[src/rtl/mm_pkg.sv]
`default_nettype none
// ============================================================================
// Package     : mm_pkg
// Description : Shared types and constants for the Mastermind core
//               (turn tracker, comparator, display path).
// Revision    : 1.0 - initial release
// ============================================================================
package mm_pkg;

  // Game-progress controller states.
  typedef enum logic [1:0] {
    ST_START = 2'd0,
    ST_PLAY  = 2'd1,
    ST_WIN   = 2'd2,
    ST_LOSE  = 2'd3
  } state_e;

  // Encoding of the game_over output.
  localparam logic [1:0] GAME_PLAYING = 2'd0;
  localparam logic [1:0] GAME_LOSE    = 2'd1;
  localparam logic [1:0] GAME_WIN     = 2'd2;

  // Game dimensions shared by all blocks of the core.
  localparam int DEFAULT_MAX_TURNS = 10;
  localparam int DEFAULT_PEGS      = 4;

endpackage : mm_pkg
`default_nettype wire

[src/rtl/feedback_history.sv]
`default_nettype none
// ============================================================================
// Module      : feedback_history
// Description : Per-turn feedback store. One write port, a bulk clear of the
//               valid bits, and a registered read port that returns zero for
//               unwritten or out-of-range entries.
// Revision    : 1.0 - initial release
// ============================================================================
module feedback_history #(
  parameter int DEPTH  = 10,
  parameter int ADDR_W = 4,
  parameter int DATA_W = 6
) (
  input  logic              clk,
  input  logic              resetn,
  input  logic              clear_i,
  input  logic              we_i,
  input  logic [ADDR_W-1:0] waddr_i,
  input  logic [DATA_W-1:0] wdata_i,
  input  logic [ADDR_W-1:0] raddr_i,
  output logic [DATA_W-1:0] rdata_o
);

  logic [DATA_W-1:0] mem_q [DEPTH];
  logic [DEPTH-1:0]  valid_q;
  logic [DATA_W-1:0] rdata_q;
  logic [DATA_W-1:0] rdata_d;

  // Entry storage: clear/reset only drop valid bits; data is qualified by them.
  always_ff @(posedge clk) begin
    if (!resetn) begin
      valid_q <= '0;
    end else if (clear_i) begin
      valid_q <= '0;
    end else begin
      for (int i = 0; i < DEPTH; i++) begin
        if (we_i && (waddr_i == ADDR_W'(i))) begin
          valid_q[i] <= 1'b1;
          mem_q[i]   <= wdata_i;
        end
      end
    end
  end

  // Read mux; an address beyond DEPTH matches no entry and yields zero.
  always_comb begin
    rdata_d = '0;
    for (int i = 0; i < DEPTH; i++) begin
      if ((raddr_i == ADDR_W'(i)) && valid_q[i]) begin
        rdata_d = mem_q[i];
      end
    end
  end

  // Read register: sees contents from before any write on the same edge.
  always_ff @(posedge clk) begin
    if (!resetn) begin
      rdata_q <= '0;
    end else begin
      rdata_q <= rdata_d;
    end
  end

  assign rdata_o = rdata_q;

endmodule : feedback_history
`default_nettype wire

[src/rtl/turn_tracker.sv]
`default_nettype none
// ============================================================================
// Module      : turn_tracker
// Description : Mastermind game-progress controller. Counts turns, accepts
//               comparator feedback via valid/ready, checks legality,
//               detects win/lose and keeps a readable feedback history.
// Revision    : 1.0 - initial release
// ============================================================================
module turn_tracker
  import mm_pkg::*;
#(
  parameter int MAX_TURNS = DEFAULT_MAX_TURNS,
  parameter int PEGS      = DEFAULT_PEGS,
  parameter int TURN_W    = 4,
  parameter int FB_W      = 3
) (
  input  logic              clk,
  input  logic              resetn,
  input  logic              new_game,
  input  logic              fb_valid,
  output logic              fb_ready,
  input  logic [FB_W-1:0]   fb_exact,
  input  logic [FB_W-1:0]   fb_partial,
  output logic [TURN_W-1:0] current_turn,
  output logic [1:0]        game_over,
  output logic              fb_error,
  input  logic [TURN_W-1:0] hist_rd_addr,
  output logic [2*FB_W-1:0] hist_rd_data
);

  localparam logic [FB_W:0]     c_PEGS     = (FB_W+1)'(PEGS);
  localparam logic [TURN_W-1:0] c_MAX_TURN = TURN_W'(MAX_TURNS);
  localparam logic [TURN_W-1:0] c_TURN_ONE = TURN_W'(1);

  state_e            state_q, state_d;
  logic [TURN_W-1:0] turn_q, turn_d;
  logic              fb_error_q, fb_error_d;

  logic [FB_W:0]     w_fb_sum;
  logic              w_legal;
  logic              w_win;
  logic              w_handshake;
  logic              w_hist_we;
  logic [TURN_W-1:0] w_hist_waddr;

  // Sum is one bit wider than the counts so 7+7 cannot wrap into range.
  assign w_fb_sum     = {1'b0, fb_exact} + {1'b0, fb_partial};
  assign w_legal      = ({1'b0, fb_exact} <= c_PEGS) && (w_fb_sum <= c_PEGS);
  assign w_win        = ({1'b0, fb_exact} == c_PEGS);
  assign w_handshake  = fb_valid && fb_ready;
  assign w_hist_we    = w_handshake && w_legal;
  assign w_hist_waddr = turn_q - c_TURN_ONE;

  // Next-state, turn counter and decoded outputs; new_game wins over all.
  always_comb begin
    state_d    = state_q;
    turn_d     = turn_q;
    fb_error_d = 1'b0;
    fb_ready   = (state_q == ST_PLAY) && !new_game;
    game_over  = GAME_PLAYING;

    case (state_q)
      ST_WIN:  game_over = GAME_WIN;
      ST_LOSE: game_over = GAME_LOSE;
      default: game_over = GAME_PLAYING;
    endcase

    if (new_game) begin
      state_d = ST_START;
      turn_d  = '0;
    end else begin
      case (state_q)
        ST_START: begin
          state_d = ST_PLAY;
          turn_d  = c_TURN_ONE;
        end
        ST_PLAY: begin
          if (w_handshake) begin
            if (!w_legal) begin
              fb_error_d = 1'b1;
            end else if (w_win) begin
              state_d = ST_WIN;
            end else if (turn_q == c_MAX_TURN) begin
              state_d = ST_LOSE;
            end else begin
              turn_d = turn_q + c_TURN_ONE;
            end
          end
        end
        default: ;
      endcase
    end
  end

  // State, turn and error-pulse registers.
  always_ff @(posedge clk) begin
    if (!resetn) begin
      state_q    <= ST_START;
      turn_q     <= '0;
      fb_error_q <= 1'b0;
    end else begin
      state_q    <= state_d;
      turn_q     <= turn_d;
      fb_error_q <= fb_error_d;
    end
  end

  assign current_turn = turn_q;
  assign fb_error     = fb_error_q;

  feedback_history #(
    .DEPTH  (MAX_TURNS),
    .ADDR_W (TURN_W),
    .DATA_W (2*FB_W)
  ) u_history (
    .clk     (clk),
    .resetn  (resetn),
    .clear_i (new_game),
    .we_i    (w_hist_we),
    .waddr_i (w_hist_waddr),
    .wdata_i ({fb_exact, fb_partial}),
    .raddr_i (hist_rd_addr),
    .rdata_o (hist_rd_data)
  );

endmodule : turn_tracker
`default_nettype wire

[config.mk]
export PLATFORM = asap7
export DESIGN_NAME = turn_tracker
export DESIGN_NICKNAME = d
export VERILOG_FILES = /design/src/rtl/mm_pkg.sv /design/src/rtl/feedback_history.sv /design/src/rtl/turn_tracker.sv
export SDC_FILE = /design/constraint.sdc
export NUM_CORES = 1
export LEC_CHECK = 0
export BUFFER_PORTS_ARGS = -buffer_cell BUFx3_ASAP7_75t_R
export CORE_MARGIN = 2
export CORE_UTILIZATION = 41
export CORNER = TC
export DETAILED_ROUTE_END_ITERATION = 16
export GPL_TIMING_DRIVEN = 1
export HOLD_SLACK_MARGIN = 6.0
export PLACE_DENSITY_LB_ADDON = 0.15
export SLEW_MARGIN = 40
export SYNTH_ARGS = -nofsm -noshare
export SYNTH_HDL_FRONTEND = slang
export SYNTH_SLANG_ARGS = --single-unit
export TNS_END_PERCENT = 50
[constraint.sdc]
# times in ps, capacitances in fF
create_clock -name clk -period 440 [get_ports clk]
set_clock_uncertainty 20 [all_clocks]
set_input_delay 66 -clock clk [delete_from_list [all_inputs] [get_ports clk]]
set_output_delay 66 -clock clk [all_outputs]
set_load 5 [all_outputs]
[asap7_excerpts/config.mk]
# From asap7/config.mk (excerpt)
# A value set with ?= is a default, which the design's own settings replace.
export DONT_USE_CELLS          = *x1p*_ASAP7* *xp*_ASAP7*
export DONT_USE_CELLS          += SDF* ICG*
export PLACE_DENSITY ?= 0.60
export MIN_ROUTING_LAYER       ?= M2
export MIN_CLK_ROUTING_LAYER   ?= M4
export MAX_ROUTING_LAYER       ?= M7
[asap7_excerpts/tech.lef]
# From asap7/lef/asap7_tech_1x_201209.lef (excerpt)
LAYER M1
  TYPE ROUTING ;
  DIRECTION VERTICAL ;
  PITCH 0.036 ;
  WIDTH 0.018 ;
END M1
LAYER M2
  TYPE ROUTING ;
  DIRECTION HORIZONTAL ;
  WIDTH 0.018 ;
  PITCH 0.045 0.036 ;
END M2
LAYER M3
  TYPE ROUTING ;
  DIRECTION VERTICAL ;
  PITCH 0.036 ;
  WIDTH 0.018 ;
END M3
LAYER M4
  TYPE ROUTING ;
  DIRECTION HORIZONTAL ;
  PITCH 0.048 ;
  WIDTH 0.024 ;
END M4
LAYER M5
  TYPE ROUTING ;
  DIRECTION VERTICAL ;
  PITCH 0.048 ;
  WIDTH 0.024 ;
END M5
LAYER M6
  TYPE ROUTING ;
  DIRECTION HORIZONTAL ;
  PITCH 0.064 ;
  WIDTH 0.032 ;
END M6
LAYER M7
  TYPE ROUTING ;
  DIRECTION VERTICAL ;
  PITCH 0.064 ;
  WIDTH 0.032 ;
  TYPE ROUTING ;
  DIRECTION VERTICAL ;
END M7
# From asap7/lef/asap7sc7p5t_28_R_1x_220121a.lef (excerpt)
SITE asap7sc7p5t
  CLASS CORE ;
  SIZE 0.054 BY 0.270 ;
END asap7sc7p5t
[asap7_excerpts/setRC.tcl]
# From asap7/setRC.tcl (excerpt)
# Resistance in kohm and capacitance in fF, per um of wire. Final timing uses extracted values instead.
set_layer_rc -layer M2 -resistance 4.62311E-02 -capacitance 1.84542E-01
set_layer_rc -layer M3 -resistance 3.63251E-02 -capacitance 1.53955E-01
set_layer_rc -layer M4 -resistance 2.03083E-02 -capacitance 1.89434E-01
set_layer_rc -layer M5 -resistance 1.93005E-02 -capacitance 1.71593E-01
set_layer_rc -layer M6 -resistance 1.18619E-02 -capacitance 1.76146E-01
set_layer_rc -layer M7 -resistance 1.25311E-02 -capacitance 1.47030E-01
set_wire_rc -signal -resistance 3.23151E-02 -capacitance 1.73323E-01
set_wire_rc -clock -resistance 5.13971E-02 -capacitance 1.44549E-01
[asap7_excerpts/cells.lib]
/* Parts of the Liberty data used for synthesis and timing (excerpt, values as in the source). It
   holds, for a selection of cell families, the type with the most instances after synthesis (run
   1). Some cells of the worst setup path after synthesis (run 1) are included. Some of that path's
   arcs have their delay table, with only the index points near the path's slews and loads. Where
   several tables fit an arc's edges, the slowest sets its delay; tables that set no delay on this
   path are left out. Units and nominal conditions, the same in each file, are given once. Other
   cells, attributes and tables are omitted. */
/* asap7/lib/NLDM/asap7sc7p5t_INVBUF_RVT_TT_nldm_220122.lib.gz */
library (asap7sc7p5t_INVBUF_RVT_TT_nldm_211120) {
  delay_model : table_lookup;
  capacitive_load_unit (1,ff);
  leakage_power_unit : "1pW";
  time_unit : "1ps";
  voltage_unit : "1V";
  nom_temperature : 25;
  nom_voltage : 0.7;
  operating_conditions (PVT_0P7V_25C) {
    process : 1;
    temperature : 25;
    voltage : 0.7;
  }
  lu_table_template (delay_template_7x7_x1) {
    variable_1 : input_net_transition;
    variable_2 : total_output_net_capacitance;
  }
  cell (BUFx2_ASAP7_75t_R) {
    area : 0.0729;
    pin (Y) {
      direction : output;
      function : "A";
      timing () {
        related_pin : "A";
        timing_sense : positive_unate;
        timing_type : combinational;
        cell_fall (delay_template_7x7_x1) {
          index_1 ("5, 10, 20");
          index_2 ("2.88, 5.76");
          values ( \
            "21.5177, 26.7805", \
            "23.2247, 28.4881", \
            "26.8191, 32.0155" \
          );
        }
      }
    }
    pin (A) {
      direction : input;
      capacitance : 0.534279;
    }
  }
  cell (BUFx3_ASAP7_75t_R) {
    area : 0.08748;
    pin (Y) {
      direction : output;
      function : "A";
      timing () {
        related_pin : "A";
        timing_sense : positive_unate;
        timing_type : combinational;
        cell_fall (delay_template_7x7_x1) {
          index_1 ("20, 40");
          index_2 ("5.76, 11.52, 23.04");
          values ( \
            "27.9728, 34.4761, 47.1618", \
            "34.4179, 41.1153, 53.6814" \
          );
        }
      }
    }
    pin (A) {
      direction : input;
      capacitance : 0.62959;
    }
  }
  cell (INVx1_ASAP7_75t_R) {
    area : 0.04374;
    leakage_power () {
      value : 51.1588;
    }
    pin (Y) {
      direction : output;
      function : "!A";
      timing () {
        related_pin : "A";
        timing_sense : negative_unate;
        timing_type : combinational;
        cell_fall (delay_template_7x7_x1) {
          index_1 ("20, 40, 80, 160");
          index_2 ("2.88, 5.76, 11.52");
          values ( \
            "18.4017, 27.697, 46.399", \
            "24.5832, 35.049, 53.655", \
            "33.1966, 47.1425, 68.0362", \
            "44.3655, 63.7283, 92.1292" \
          );
        }
      }
    }
    pin (A) {
      direction : input;
      capacitance : 0.619928;
    }
  }
}
/* asap7/lib/NLDM/asap7sc7p5t_OA_RVT_TT_nldm_211120.lib.gz */
library (asap7sc7p5t_OA_RVT_TT_nldm_211120) {
  lu_table_template (delay_template_7x7_x1) {
    variable_1 : input_net_transition;
    variable_2 : total_output_net_capacitance;
  }
  cell (OA21x2_ASAP7_75t_R) {
    area : 0.10206;
    leakage_power () {
      value : 177.822;
    }
    pin (Y) {
      direction : output;
      function : "(A1 * B) + (A2 * B)";
      timing () {
        related_pin : "B";
        timing_sense : positive_unate;
        timing_type : combinational;
        when : "(A1 * !A2)";
        cell_rise (delay_template_7x7_x1) {
          index_1 ("5, 10, 20, 40");
          index_2 ("1.44, 2.88");
          values ( \
            "21.7928, 25.4705", \
            "22.9436, 26.6196", \
            "25.2324, 28.9025", \
            "29.2952, 33.0099" \
          );
        }
      }
    }
    pin (A1) {
      direction : input;
      capacitance : 0.554684;
    }
    pin (A2) {
      direction : input;
      capacitance : 0.584891;
    }
    pin (B) {
      direction : input;
      capacitance : 0.572654;
    }
  }
}
/* asap7/lib/NLDM/asap7sc7p5t_SEQ_RVT_TT_nldm_220123.lib */
library (asap7sc7p5t_SEQ_RVT_TT_nldm_220123) {
  lu_table_template (delay_template_7x7) {
    variable_1 : input_net_transition;
    variable_2 : total_output_net_capacitance;
  }
  cell (DFFHQNx1_ASAP7_75t_R) {
    area : 0.2916;
    leakage_power () {
      value : 229.737;
    }
    pin (QN) {
      direction : output;
      function : "IQN";
      timing () {
        related_pin : "CLK";
        timing_sense : non_unate;
        timing_type : rising_edge;
        cell_rise (delay_template_7x7) {
          index_1 ("5, 10");
          index_2 ("2.88, 5.76, 11.52");
          values ( \
            "59.6949, 73.0025, 96.6372", \
            "61.4278, 74.7336, 98.3684" \
          );
        }
      }
    }
    pin (CLK) {
      direction : input;
      capacitance : 0.474736;
    }
    pin (D) {
      direction : input;
      capacitance : 0.558822;
    }
    ff (IQN,IQNN) {
      clocked_on : "CLK";
      next_state : "!D";
    }
  }
}
/* asap7/lib/NLDM/asap7sc7p5t_SIMPLE_RVT_TT_nldm_211120.lib.gz */
library (asap7sc7p5t_SIMPLE_RVT_TT_nldm_211120) {
  lu_table_template (delay_template_7x7_x1) {
    variable_1 : input_net_transition;
    variable_2 : total_output_net_capacitance;
  }
  cell (NAND2x1_ASAP7_75t_R) {
    area : 0.08748;
    leakage_power () {
      value : 91.2355;
    }
    pin (Y) {
      direction : output;
      function : "(!A) + (!B)";
      timing () {
        related_pin : "B";
        timing_sense : negative_unate;
        timing_type : combinational;
        cell_rise (delay_template_7x7_x1) {
          index_1 ("20, 40");
          index_2 ("0.72, 1.44, 2.88");
          values ( \
            "13.3084, 16.7799, 22.6515", \
            "17.7759, 22.5123, 29.8862" \
          );
        }
      }
    }
    pin (A) {
      direction : input;
      capacitance : 0.990183;
    }
    pin (B) {
      direction : input;
      capacitance : 0.990331;
    }
  }
  cell (OR4x1_ASAP7_75t_R) {
    area : 0.10206;
    pin (Y) {
      direction : output;
      function : "(A) + (B) + (C) + (D)";
      timing () {
        related_pin : "A";
        timing_sense : positive_unate;
        timing_type : combinational;
        cell_fall (delay_template_7x7_x1) {
          index_1 ("20, 40");
          index_2 ("0.72, 1.44, 2.88");
          values ( \
            "34.8746, 38.9533, 45.5377", \
            "40.6072, 44.657, 51.1899" \
          );
        }
      }
    }
    pin (A) {
      direction : input;
      capacitance : 0.596175;
    }
    pin (B) {
      direction : input;
      capacitance : 0.551855;
    }
    pin (C) {
      direction : input;
      capacitance : 0.547777;
    }
    pin (D) {
      direction : input;
      capacitance : 0.567232;
    }
  }
  cell (OR5x1_ASAP7_75t_R) {
    area : 0.11664;
    leakage_power () {
      value : 76.8221;
    }
    pin (Y) {
      direction : output;
      function : "(A) + (B) + (C) + (D) + (E)";
    }
    pin (A) {
      direction : input;
      capacitance : 0.516661;
    }
    pin (B) {
      direction : input;
      capacitance : 0.469667;
    }
    pin (C) {
      direction : input;
      capacitance : 0.468006;
    }
    pin (D) {
      direction : input;
      capacitance : 0.468636;
    }
    pin (E) {
      direction : input;
      capacitance : 0.505944;
    }
  }
}
The excerpt's cells in the synthesized netlist (run 1)
{"cell_type": "DFFHQNx1", "count": 83, "total_area_um2": 24.203}
{"cell_type": "OA21x2", "count": 64, "total_area_um2": 6.532}
{"cell_type": "NAND2x1", "count": 64, "total_area_um2": 5.599}
{"cell_type": "INVx1", "count": 27, "total_area_um2": 1.181}
{"cell_type": "OR5x1", "count": 21, "total_area_um2": 2.449}
{"cell_type": "BUFx2", "count": 16, "total_area_um2": 1.166}
{"cell_type": "BUFx3", "count": 8, "total_area_um2": 0.700}
{"cell_type": "OR4x1", "count": 3, "total_area_um2": 0.306}
{"cell_type": "types not in the excerpt (22)", "count": 93, "total_area_um2": 11.518}
{"cell_type": "total", "count": 379, "total_area_um2": 53.654}

Worst setup path after synthesis (run 1), arc by arc
OpenSTA, ideal clock, no wires.
{"block": "synth_path_start", "kind": "reg2reg", "launch_clk_at_ps": 0.0}
{"cell_type": "DFFHQNx1", "pins": "CLK -> QN", "edges": "rise -> rise", "input_slew_ps": 0.0, "fanout": 6, "load_cap_fF": 4.61, "cell_delay_ps": 66.0}
{"cell_type": "INVx1", "pins": "A -> Y", "edges": "rise -> fall", "input_slew_ps": 51.3, "fanout": 6, "load_cap_fF": 3.72, "cell_delay_ps": 30.4}
{"cell_type": "OR4x1", "pins": "A -> Y", "edges": "fall -> fall", "input_slew_ps": 35.5, "fanout": 1, "load_cap_fF": 0.53, "cell_delay_ps": 38.3}
{"cell_type": "BUFx2", "pins": "A -> Y", "edges": "fall -> fall", "input_slew_ps": 13.0, "fanout": 9, "load_cap_fF": 5.15, "cell_delay_ps": 28.4}
{"cell_type": "OR5x1", "pins": "D -> Y", "edges": "fall -> fall", "input_slew_ps": 21.7, "fanout": 4, "load_cap_fF": 3.60, "cell_delay_ps": 62.9}
{"cell_type": "BUFx3", "pins": "A -> Y", "edges": "fall -> fall", "input_slew_ps": 36.5, "fanout": 10, "load_cap_fF": 7.73, "cell_delay_ps": 35.6}
{"cell_type": "NAND2x1", "pins": "B -> Y", "edges": "fall -> rise", "input_slew_ps": 22.3, "fanout": 1, "load_cap_fF": 0.57, "cell_delay_ps": 13.1}
{"cell_type": "OA21x2", "pins": "B -> Y", "edges": "rise -> rise", "input_slew_ps": 16.0, "fanout": 1, "load_cap_fF": 0.56, "cell_delay_ps": 22.1}
{"block": "synth_capture", "arrival_ps": 296.7, "required_time_ps": 402.0, "slack_ps": 105.4}

==> impl_metrics.tcl, run 1 <==
set metrics [dict create \
    grt-ovfl-total 0 \
    synth-compound-area-share_pct 26.1 \
    drtIter0Drc 102 \
    rr_worst_depth 5 \
    worst-endpoint-required_ps 473 \
    setup_viol 0 \
    antenna_cells 0 \
    final_nets 413 \
    core_sq_um 126 \
    synthTopCellsByArea "DFFHQNx1 45%, OA21x2 12%, NAND2x1 10%, OR5x1 4.6%, OA222x2 3.6%" \
    period_share_pct 85.1 \
    max_cap_viol_count 0 \
    hold_violations 0 \
    clock_latency_ps 66 \
    grt_pass1_vias 3283 \
    synth_comb_area_leader "compound AO/OA/AOI/OAI gates" \
    netlist_area_sq_um 53.7 \
    tritoncts "done" \
    min_path_cells 3 \
    synth-xor-area-share_pct 0.299 \
    clkSinkCount 83 \
    num_vias 3717 \
    leakage_nw 58.4 \
    io_buffers 27 \
    worst-path-max-fanout 13 \
    synth_ff_type "DFFHQNx1" \
    ir_worst_vdd_mv 1.70 \
    r2r_setup_slack_ps 66 \
    netlist_instances 379 \
    async_flop_share_pct 0 \
    initial_utilization_pct 42.7 \
    worst_pin_slew_ps 140 \
    synthSimpleGateAreaFrac_pct 22.2 \
    end_kind "register" \
    yosysMostFrequentCell "DFFHQNx1" \
    drt_first_pass_iters 3 \
    clk_pin_slew_worst_paths_ps 26 \
    min_path_type "input pin to register" \
    rsz0062_at_grt "false" \
    place_ws_ps 59.2 \
    die_w_um 15.4 \
    criticalPathCategory "register to register" \
    cts_buffers 9 \
    crit_path_start_kind "register" \
    cts.path.max_buffers 2 \
    ys_ff_latch 83 \
    vias_per_cell 7.65 \
    rows 41 \
    relSlewSlack_pct 56.4 \
    fmax_ghz 2.67 \
    arrival_ps 407 \
    reg2reg_to "u_history.mem_q[7][1]" \
    ant_nets 0 \
    synthAdderAreaFrac_pct 0 \
    avgSynthCellArea_sq_um 0.142 \
    powerDensity_nw_per_um2 6760 \
    syn_nets 393 \
    r2r-start "state_q[1]" \
    cts-root-buf "BUFx4" \
    cts_setup_buffers 0 \
    min_period_ps 374 \
    place_congestion 0.553 \
    die-area_sq_um 238 \
    slew_viol_final 0 \
    ctsHtreeMaxLevel 3 \
    yosysSeqAreaShare_pct 45.1 \
    hold_end "fb_error" \
    final.setup.worst_slack_ps 65.6 \
    io_pins 28 \
    status "completed" \
    grt_max_degree 16 \
    dp_hpwl_um 801 \
    yosysWarnings 1 \
    wl_mm 1.16 \
    synthTopCellsByCount "83 x DFFHQNx1, 64 x NAND2x1, 64 x OA21x2" \
    wire_per_inst_um 2.39 \
    yosys.area.top_type "DFFHQNx1" \
    synth_cell_types 30 \
    drc_errors 0 \
    drive_gt1_share_pct 38.6 \
    fp.dieH_um 15.4 \
    total_power_uw 397 \
    grt_pass1_wl_mm 1.79 \
    setup_tns_ps 0 \
    grtUsageTotal_pct 5.95 \
    synth_top_area_share_pct 45.1 \
    hold_start "resetn" \
    area_growth_pct 9.46 \
]
==> routing by layer <==
metal  wire (um)  up-vias  global-route usage, %
M5            32        0                   1.68
M6             0        0                      0
M4           101       33                   2.55
M7             0        -                      0
M2           502     2054                   14.2
M3           526      225                   10.7
M1             -     1405                      -
==> power by group <==
| group | total [mW] | switching [mW] | internal [mW] | leakage [nW] |
|---|---|---|---|---|
| Clock | 0.146 | 0.0771 | 0.0685 | 2.23 |
| Combinational | 0.0228 | 0.0131 | 0.00965 | 38.4 |
| Sequential | 0.228 | 0.00267 | 0.226 | 17.8 |
| Total | 0.397 | 0.0928 | 0.304 | 58.4 |
==> registers in the layout, summed over array words and instances (netlist names) <==
register           flops
u_history.rdata_o      6
u_history.mem_q       60
u_history.valid_q     10
state_q                2
current_turn           4
fb_error               1
==> layout make-up <==
type,count,area (sq um)
flip-flops and latches,83,24.2
repair buffers,35,3.03
fillers,622,66.8
clock inverters,2,0.175
multi-input cells,243,26.1
clock buffers,14,1.63
well taps,82,2.39
inverters,27,1.18
==> logic make-up (layout without fill, tap and decap cells) <==
| kind of cell | Yosys count | after routing |
|---|---|---|
| buffers and inverters | 53 | 78 |
| flip-flops | 83 | 83 |
| AO/OA/AOI/OAI | 116 | 116 |
| XOR/XNOR | 1 | 1 |
| AND/OR/NAND/NOR | 126 | 126 |
==> critical path: stages (launching register included) <==
cell and delay (ps):
DFFHQNx1 78, INVx1 35, OR4x1 64, OR5x1 106, NAND2x1 29, OA21x2 25
==> repair_timing <==
| item | 4_1_cts | 5_1_grt |
|---|---|---|
| resized for setup | 0 | 0 |
| hold endpoints to repair | 1 | 0 |
| hold buffers | 2 | 0 |
==> placed cells by master (no fill, tap or decap) <==
master,count
OR2x2,6
OR5x2,1
BUFx3,33
BUFx10,2
INVx5,1
NOR3x1,2
AOI21x1,5
OA21x2,64
XNOR2x2,1
OA33x2,2
OA31x2,2
OR5x1,21
NOR2x1,4
AND2x2,3
OR4x1,3
AO21x1,3
BUFx2,3
OA222x2,11
DFFHQNx1,83
BUFx4,9
OR3x1,11
AND3x1,8
OAI22x1,1
OA221x2,1
AND5x1,1
INVx3,1
BUFx4f,2
AND4x1,2
INVx1,27
OA22x2,10
OA211x2,4
OAI21x1,11
NAND2x1,64
AOI221x1,2
==> per-stage QoR <==
stage	utilization, %	hold WS (ps)	instance area (sq um)	std cells
6_report	46.8	11.8	58.7	486
5_1_grt	46.8	8.66	58.7	486
4_1_cts	46.8	10.7	58.7	486
3_5_place_dp	45.2	31.1	56.8	468
3_3_place_gp	45.2	31.0	56.8	468
2_1_floorplan	-	28.9	53.7	379
==> worst max-delay path by stage <==
stage	startpoint	endpoint	slack [ps]	cells after the start
floorplan	state_q[1]	u_history.mem_q[7][2]	105	7
detailed placement	fb_exact[0]	u_history.mem_q[6][2]	59	7
finish	state_q[1]	u_history.mem_q[7][1]	66	5
global placement	fb_partial[0]	u_history.mem_q[0][2]	63	7
CTS	state_q[1]	u_history.mem_q[7][5]	68	5
global route	state_q[1]	u_history.mem_q[7][4]	52	5
(Power assumes the default switching activity.)
==> run 2, diff against run 1 <==
- CORE_ASPECT_RATIO: not set -> 1.25
==> impl_metrics.tcl, run 2 (synthesis gave the netlist of run 1 again) <==
set metrics [dict create \
    arrival_ps 391 \
    fp.dieH_um 16.8 \
    grtUsageTotal_pct 6.09 \
    powerDensity_nw_per_um2 6440 \
    placed_area_sq_um 57.2 \
    hold_end "fb_error" \
    m2Wirelength_um 489 \
    final_common_cell "DFFHQNx1" \
    worst_pin_slew_ps 130 \
    slowest_delay_ps 98 \
    ctsResizeCount 0 \
    min_path_cells 3 \
    rsz0062_at_grt "false" \
    ir_worst_vdd_mv 2.16 \
    hold_violations 0 \
    total_power_uw 378 \
    dp_hpwl_um 824 \
    worst-endpoint-required_ps 471 \
    post-route-util_pct 46.6 \
    clk_pin_slew_worst_paths_ps 25 \
    leakage_nw 58.0 \
    wire_per_inst_um 2.36 \
    initial_utilization_pct 42.6 \
    worst-path-max-fanout 13 \
    grt_max_degree 16 \
    vias_per_cell 7.31 \
    largest_register "u_history.mem_q" \
    die-area_sq_um 239 \
    cp_slowest_cell "OR5x1" \
    rr_worst_depth 5 \
    crit_path_start_kind "register" \
    wl_mm 1.17 \
    min_period_ps 360 \
    grt_pass1_vias 3313 \
    cts_setup_buffers 0 \
    die_w_um 14.2 \
    rows 46 \
    drc_errors 0 \
    r2r-start "state_q[1]" \
    r2r_setup_slack_ps 80 \
    final_area_sq_um 58.7 \
    tritoncts "done" \
    area_growth_pct 9.48 \
    status "completed" \
    largest_reg_flops 60 \
    worstPathCellList "INVx1, OR5x1, OR5x1, NAND2x1, OA21x2" \
    drtIter0Drc 99 \
    num_vias 3618 \
    criticalPathCategory "register to register" \
    core_sq_um 126 \
    clock_latency_ps 63 \
    crit_buf_inv 1 \
    grt-ovfl-total 0 \
    clkSinkCount 83 \
    hold_start "resetn" \
    cts.path.max_buffers 2 \
    final_cell_mix "83 x DFFHQNx1, 64 x OA21x2, 64 x NAND2x1, 34 x BUFx3, 27 x INVx1" \
    reg2reg_to "u_history.mem_q[5][4]" \
    m3WireLength_um 556 \
    setup_tns_ps 0 \
    io_buffers 27 \
    drive_gt1_share_pct 38.5 \
    end_kind "register" \
    final_nets 414 \
    slew_viol_final 0 \
    grt_pass1_wl_mm 1.82 \
    antenna_cells 0 \
    relSlewSlack_pct 59.4 \
    whs_ps 15.0 \
    io_pins 28 \
    wl_m4_um 105 \
    period_share_pct 81.7 \
    place_congestion 0.550 \
    max_cap_viol_count 0 \
    fmax_ghz 2.78 \
    ctsHtreeMaxLevel 3 \
    setup_viol 0 \
    min_path_type "input pin to register" \
    cts-root-buf "BUFx4" \
    cts_buffers 9 \
    ant_nets 0 \
    crit_family "simple AND/OR/NAND/NOR gates" \
    cpMostUsedCell "OR5x1" \
    drt_first_pass_iters 3 \
    n_fill_cell 648 \
]
[run 2: cell count changes in the layout (fill, tap and decap cells not counted), sizes merged]
cell	delta
BUF	-3
INV	+2
[run 2: cell type report]
type                       count  area, sq um  area share [%]
multi-input combinational    243         26.1            44.5
sequential                    83         24.2            41.2
timing repair buffer          36         3.12            5.31
tap                           92         2.68            4.57
inverter                      27         1.18            2.01
clock buffer                  10         1.12            1.91
clock inverter                 4        0.321           0.546
[run 2: layer usage]
metal / track usage, % / share of wire (%) / up-vias
M6: 0 / 0 / 0
M1: - / - / 1405
M4: 2.10 / 9.0 / 16
M7: 0 / 0 / -
M5: 1.52 / 1.5 / 0
M3: 11.7 / 48 / 194
M2: 14.3 / 42 / 2003
[run 2: how the worst max path moves through the flow]
stage | endpoint | cells after the start | startpoint
finish | u_history.mem_q[5][4] | 5 | state_q[1]
global route | u_history.mem_q[5][0] | 5 | state_q[1]
floorplan | u_history.mem_q[7][2] | 7 | state_q[1]
global placement | u_history.mem_q[2][2] | 7 | fb_exact[0]
detailed placement | u_history.mem_q[2][4] | 7 | fb_exact[0]
CTS | u_history.mem_q[5][4] | 5 | state_q[1]
[run 2: worst min-delay path, delay by kind of cell]
family	cells	cell delay, ps
and+or+nand+nor	1	15
buffers and inverters	2	34
[run 2: stage by stage]
stage / cells / setup slack (ps)
after detailed placement: 479 / 58.0
after global placement: 479 / 60.2
final: 495 / 80.4
after global routing: 495 / 68.4
after CTS: 495 / 83.1
after floorplan: 379 / 105
[run 2: power breakdown]
part	internal, mW	total, mW	switching [mW]
sequential	0.226	0.228	0.00269
combinational	0.00990	0.0233	0.0134
clock	0.0506	0.126	0.0758
[run 2: timing repair]
item                                    in CTS  in global routing
endpoints found under the hold margin        1                  0
endpoints found under the setup margin       0                  0
hold buffers                                 2                  0
==> run 3, diff against run 2 <==
- clock period: 440 -> 340 ps (I/O delays scaled with it)
==> impl_metrics.tcl, run 3 (synthesis gave the netlist of run 1 again) <==
set metrics [dict create \
    pwr-share-clk_pct 37.9 \
    whs_ps 16.6 \
    placed_area_sq_um 59.4 \
    grtUsagem2_pct 13.3 \
    top_usage_layer "M3" \
    worst-path-max-fanout 13 \
    clk_pin_slew_worst_paths_ps 26 \
    min_period_ps 325 \
    p_sw_share_pct 22.8 \
    worst_pin_slew_ps 76.2 \
    max_cap_viol_count 0 \
    ant_nets 0 \
    ctsHtreeMaxLevel 3 \
    grtUsageTotal_pct 6.37 \
    slew_viol_final 0 \
    grt-ovfl-total 0 \
    dp_hpwl_um 903 \
    clock_latency_ps 64 \
    p_int_uw 409 \
    drt_first_pass_iters 2 \
    fin_cells 524 \
    cp-endpoint "u_history.mem_q[2][4]" \
    place_congestion 0.586 \
    r2r-start "current_turn[1]" \
    final_nets 441 \
    rsz0062_at_grt "false" \
    worstPathCellList "AND2x2, XNOR2x2, OR5x2, NAND2x1, OA21x2" \
    drtIter0Drc 86 \
    vias_per_cell 7.19 \
    final.setup.worst_slack_ps 14.8 \
    place_inst 501 \
    grt_max_degree 14 \
    p_comb_share_pct 6.5 \
    antenna_cells 0 \
    rr_worst_depth 5 \
    ir_worst_vdd_mv 3.31 \
    rows 46 \
    r2r_setup_slack_ps 15 \
    fmax_ghz 3.08 \
    crit_path_start_kind "register" \
    final_common_cell "DFFHQNx1" \
    period_share_pct 95.6 \
    powerDensity_nw_per_um2 8570 \
    grtUsagem4_pct 1.63 \
    worst-endpoint-required_ps 371 \
    slowest_delay_ps 85 \
    core_sq_um 126 \
    crit_path_start "current_turn[1]" \
    status "completed" \
    cp_slowest_cell "DFFHQNx1" \
    cts-root-buf "BUFx4" \
    final_cell_mix "83 x DFFHQNx1, 64 x OA21x2, 64 x NAND2x1, 50 x BUFx3, 27 x INVx1" \
    leakage_nw 64.1 \
    final_area_sq_um 61.9 \
    wire_per_inst_um 2.35 \
    total_power_uw 530 \
    cts_buffers 9 \
    die_w_um 14.2 \
    end_kind "register" \
    fp.dieH_um 16.8 \
    relSlewSlack_pct 76.2 \
    reg2reg_to "u_history.mem_q[2][4]" \
    die-area_sq_um 239 \
    wl_mm 1.23 \
    setup_tns_ps 0 \
    grt_pass1_wl_mm 1.90 \
    place_ws_ps 10.1 \
    largest_register "u_history.mem_q" \
    initial_utilization_pct 42.6 \
    p_sw_uw 121 \
    io_buffers 27 \
    seq_power_share_pct 55.7 \
    cts_setup_buffers 0 \
    num_vias 3766 \
    m3_usage_pct 13.3 \
    cts.path.max_buffers 2 \
    hold_violations 0 \
    largest_reg_flops 60 \
    min_path_type "input pin to register" \
    setup_viol 0 \
    criticalPathCategory "register to register" \
    post-route-util_pct 49.1 \
    tritoncts "done" \
    drc_errors 0 \
    grt_pass1_vias 3569 \
    arrival_ps 356 \
    io_pins 28 \
    drive_gt1_share_pct 42.6 \
    clkSinkCount 83 \
    area_growth_pct 15.4 \
]
==> run 3: layout make-up <==
type                            count  area, sq um
Inverter                           27         1.18
Fill cell                         663         64.2
Tap cell                           92         2.68
Timing Repair Buffer               63         5.76
Clock inverter                      2        0.146
Sequential cell                    83         24.2
Clock buffer                       14         1.81
Multi-Input combinational cell    243         26.1
==> run 3: worst max-delay path, delay by kind of cell (launching register included) <==
family / cells / cell delay [ps]
flip-flops: 1 / 85
XOR/XNOR: 1 / 36
AND/OR/NAND/NOR: 3 / 141
AO/OA/AOI/OAI: 1 / 24
==> run 3: power groups by stage <==
stage	logic, mW	clock network, mW	registers [mW]
3_5_place_dp	0.0327	0	0.307
5_1_grt	0.0357	0.211	0.296
3_3_place_gp	0.0326	0	0.308
4_1_cts	0.0338	0.202	0.295
2_1_floorplan	0.0220	0	0.307
6_report	0.0342	0.201	0.295
==> run 3: worst min-delay path by stage <==
stage | to | slack (ps) | depth (start not counted) | startpoint
floorplan | u_history.valid_q[2] | 29 | 1 | u_history.valid_q[2]
global placement | u_history.valid_q[3] | 31 | 1 | u_history.valid_q[3]
detailed placement | u_history.valid_q[3] | 31 | 1 | u_history.valid_q[3]
CTS | u_history.mem_q[1][2] | 7 | 3 | fb_partial[2]
global route | u_history.mem_q[0][1] | 14 | 3 | fb_partial[1]
finish | fb_error | 17 | 4 | resetn
==> run 3: what timing repair did <==
action                    CTS  global route
hold endpoints to repair    4             2
resized for setup           0             0
hold buffers                6             1
==> run 3: per-layer routing <==
layer,routed length [um],vias up
M7,0,-
M6,0,0
M5,49,0
M4,87,35
M3,642,180
M2,452,2090
M1,-,1461
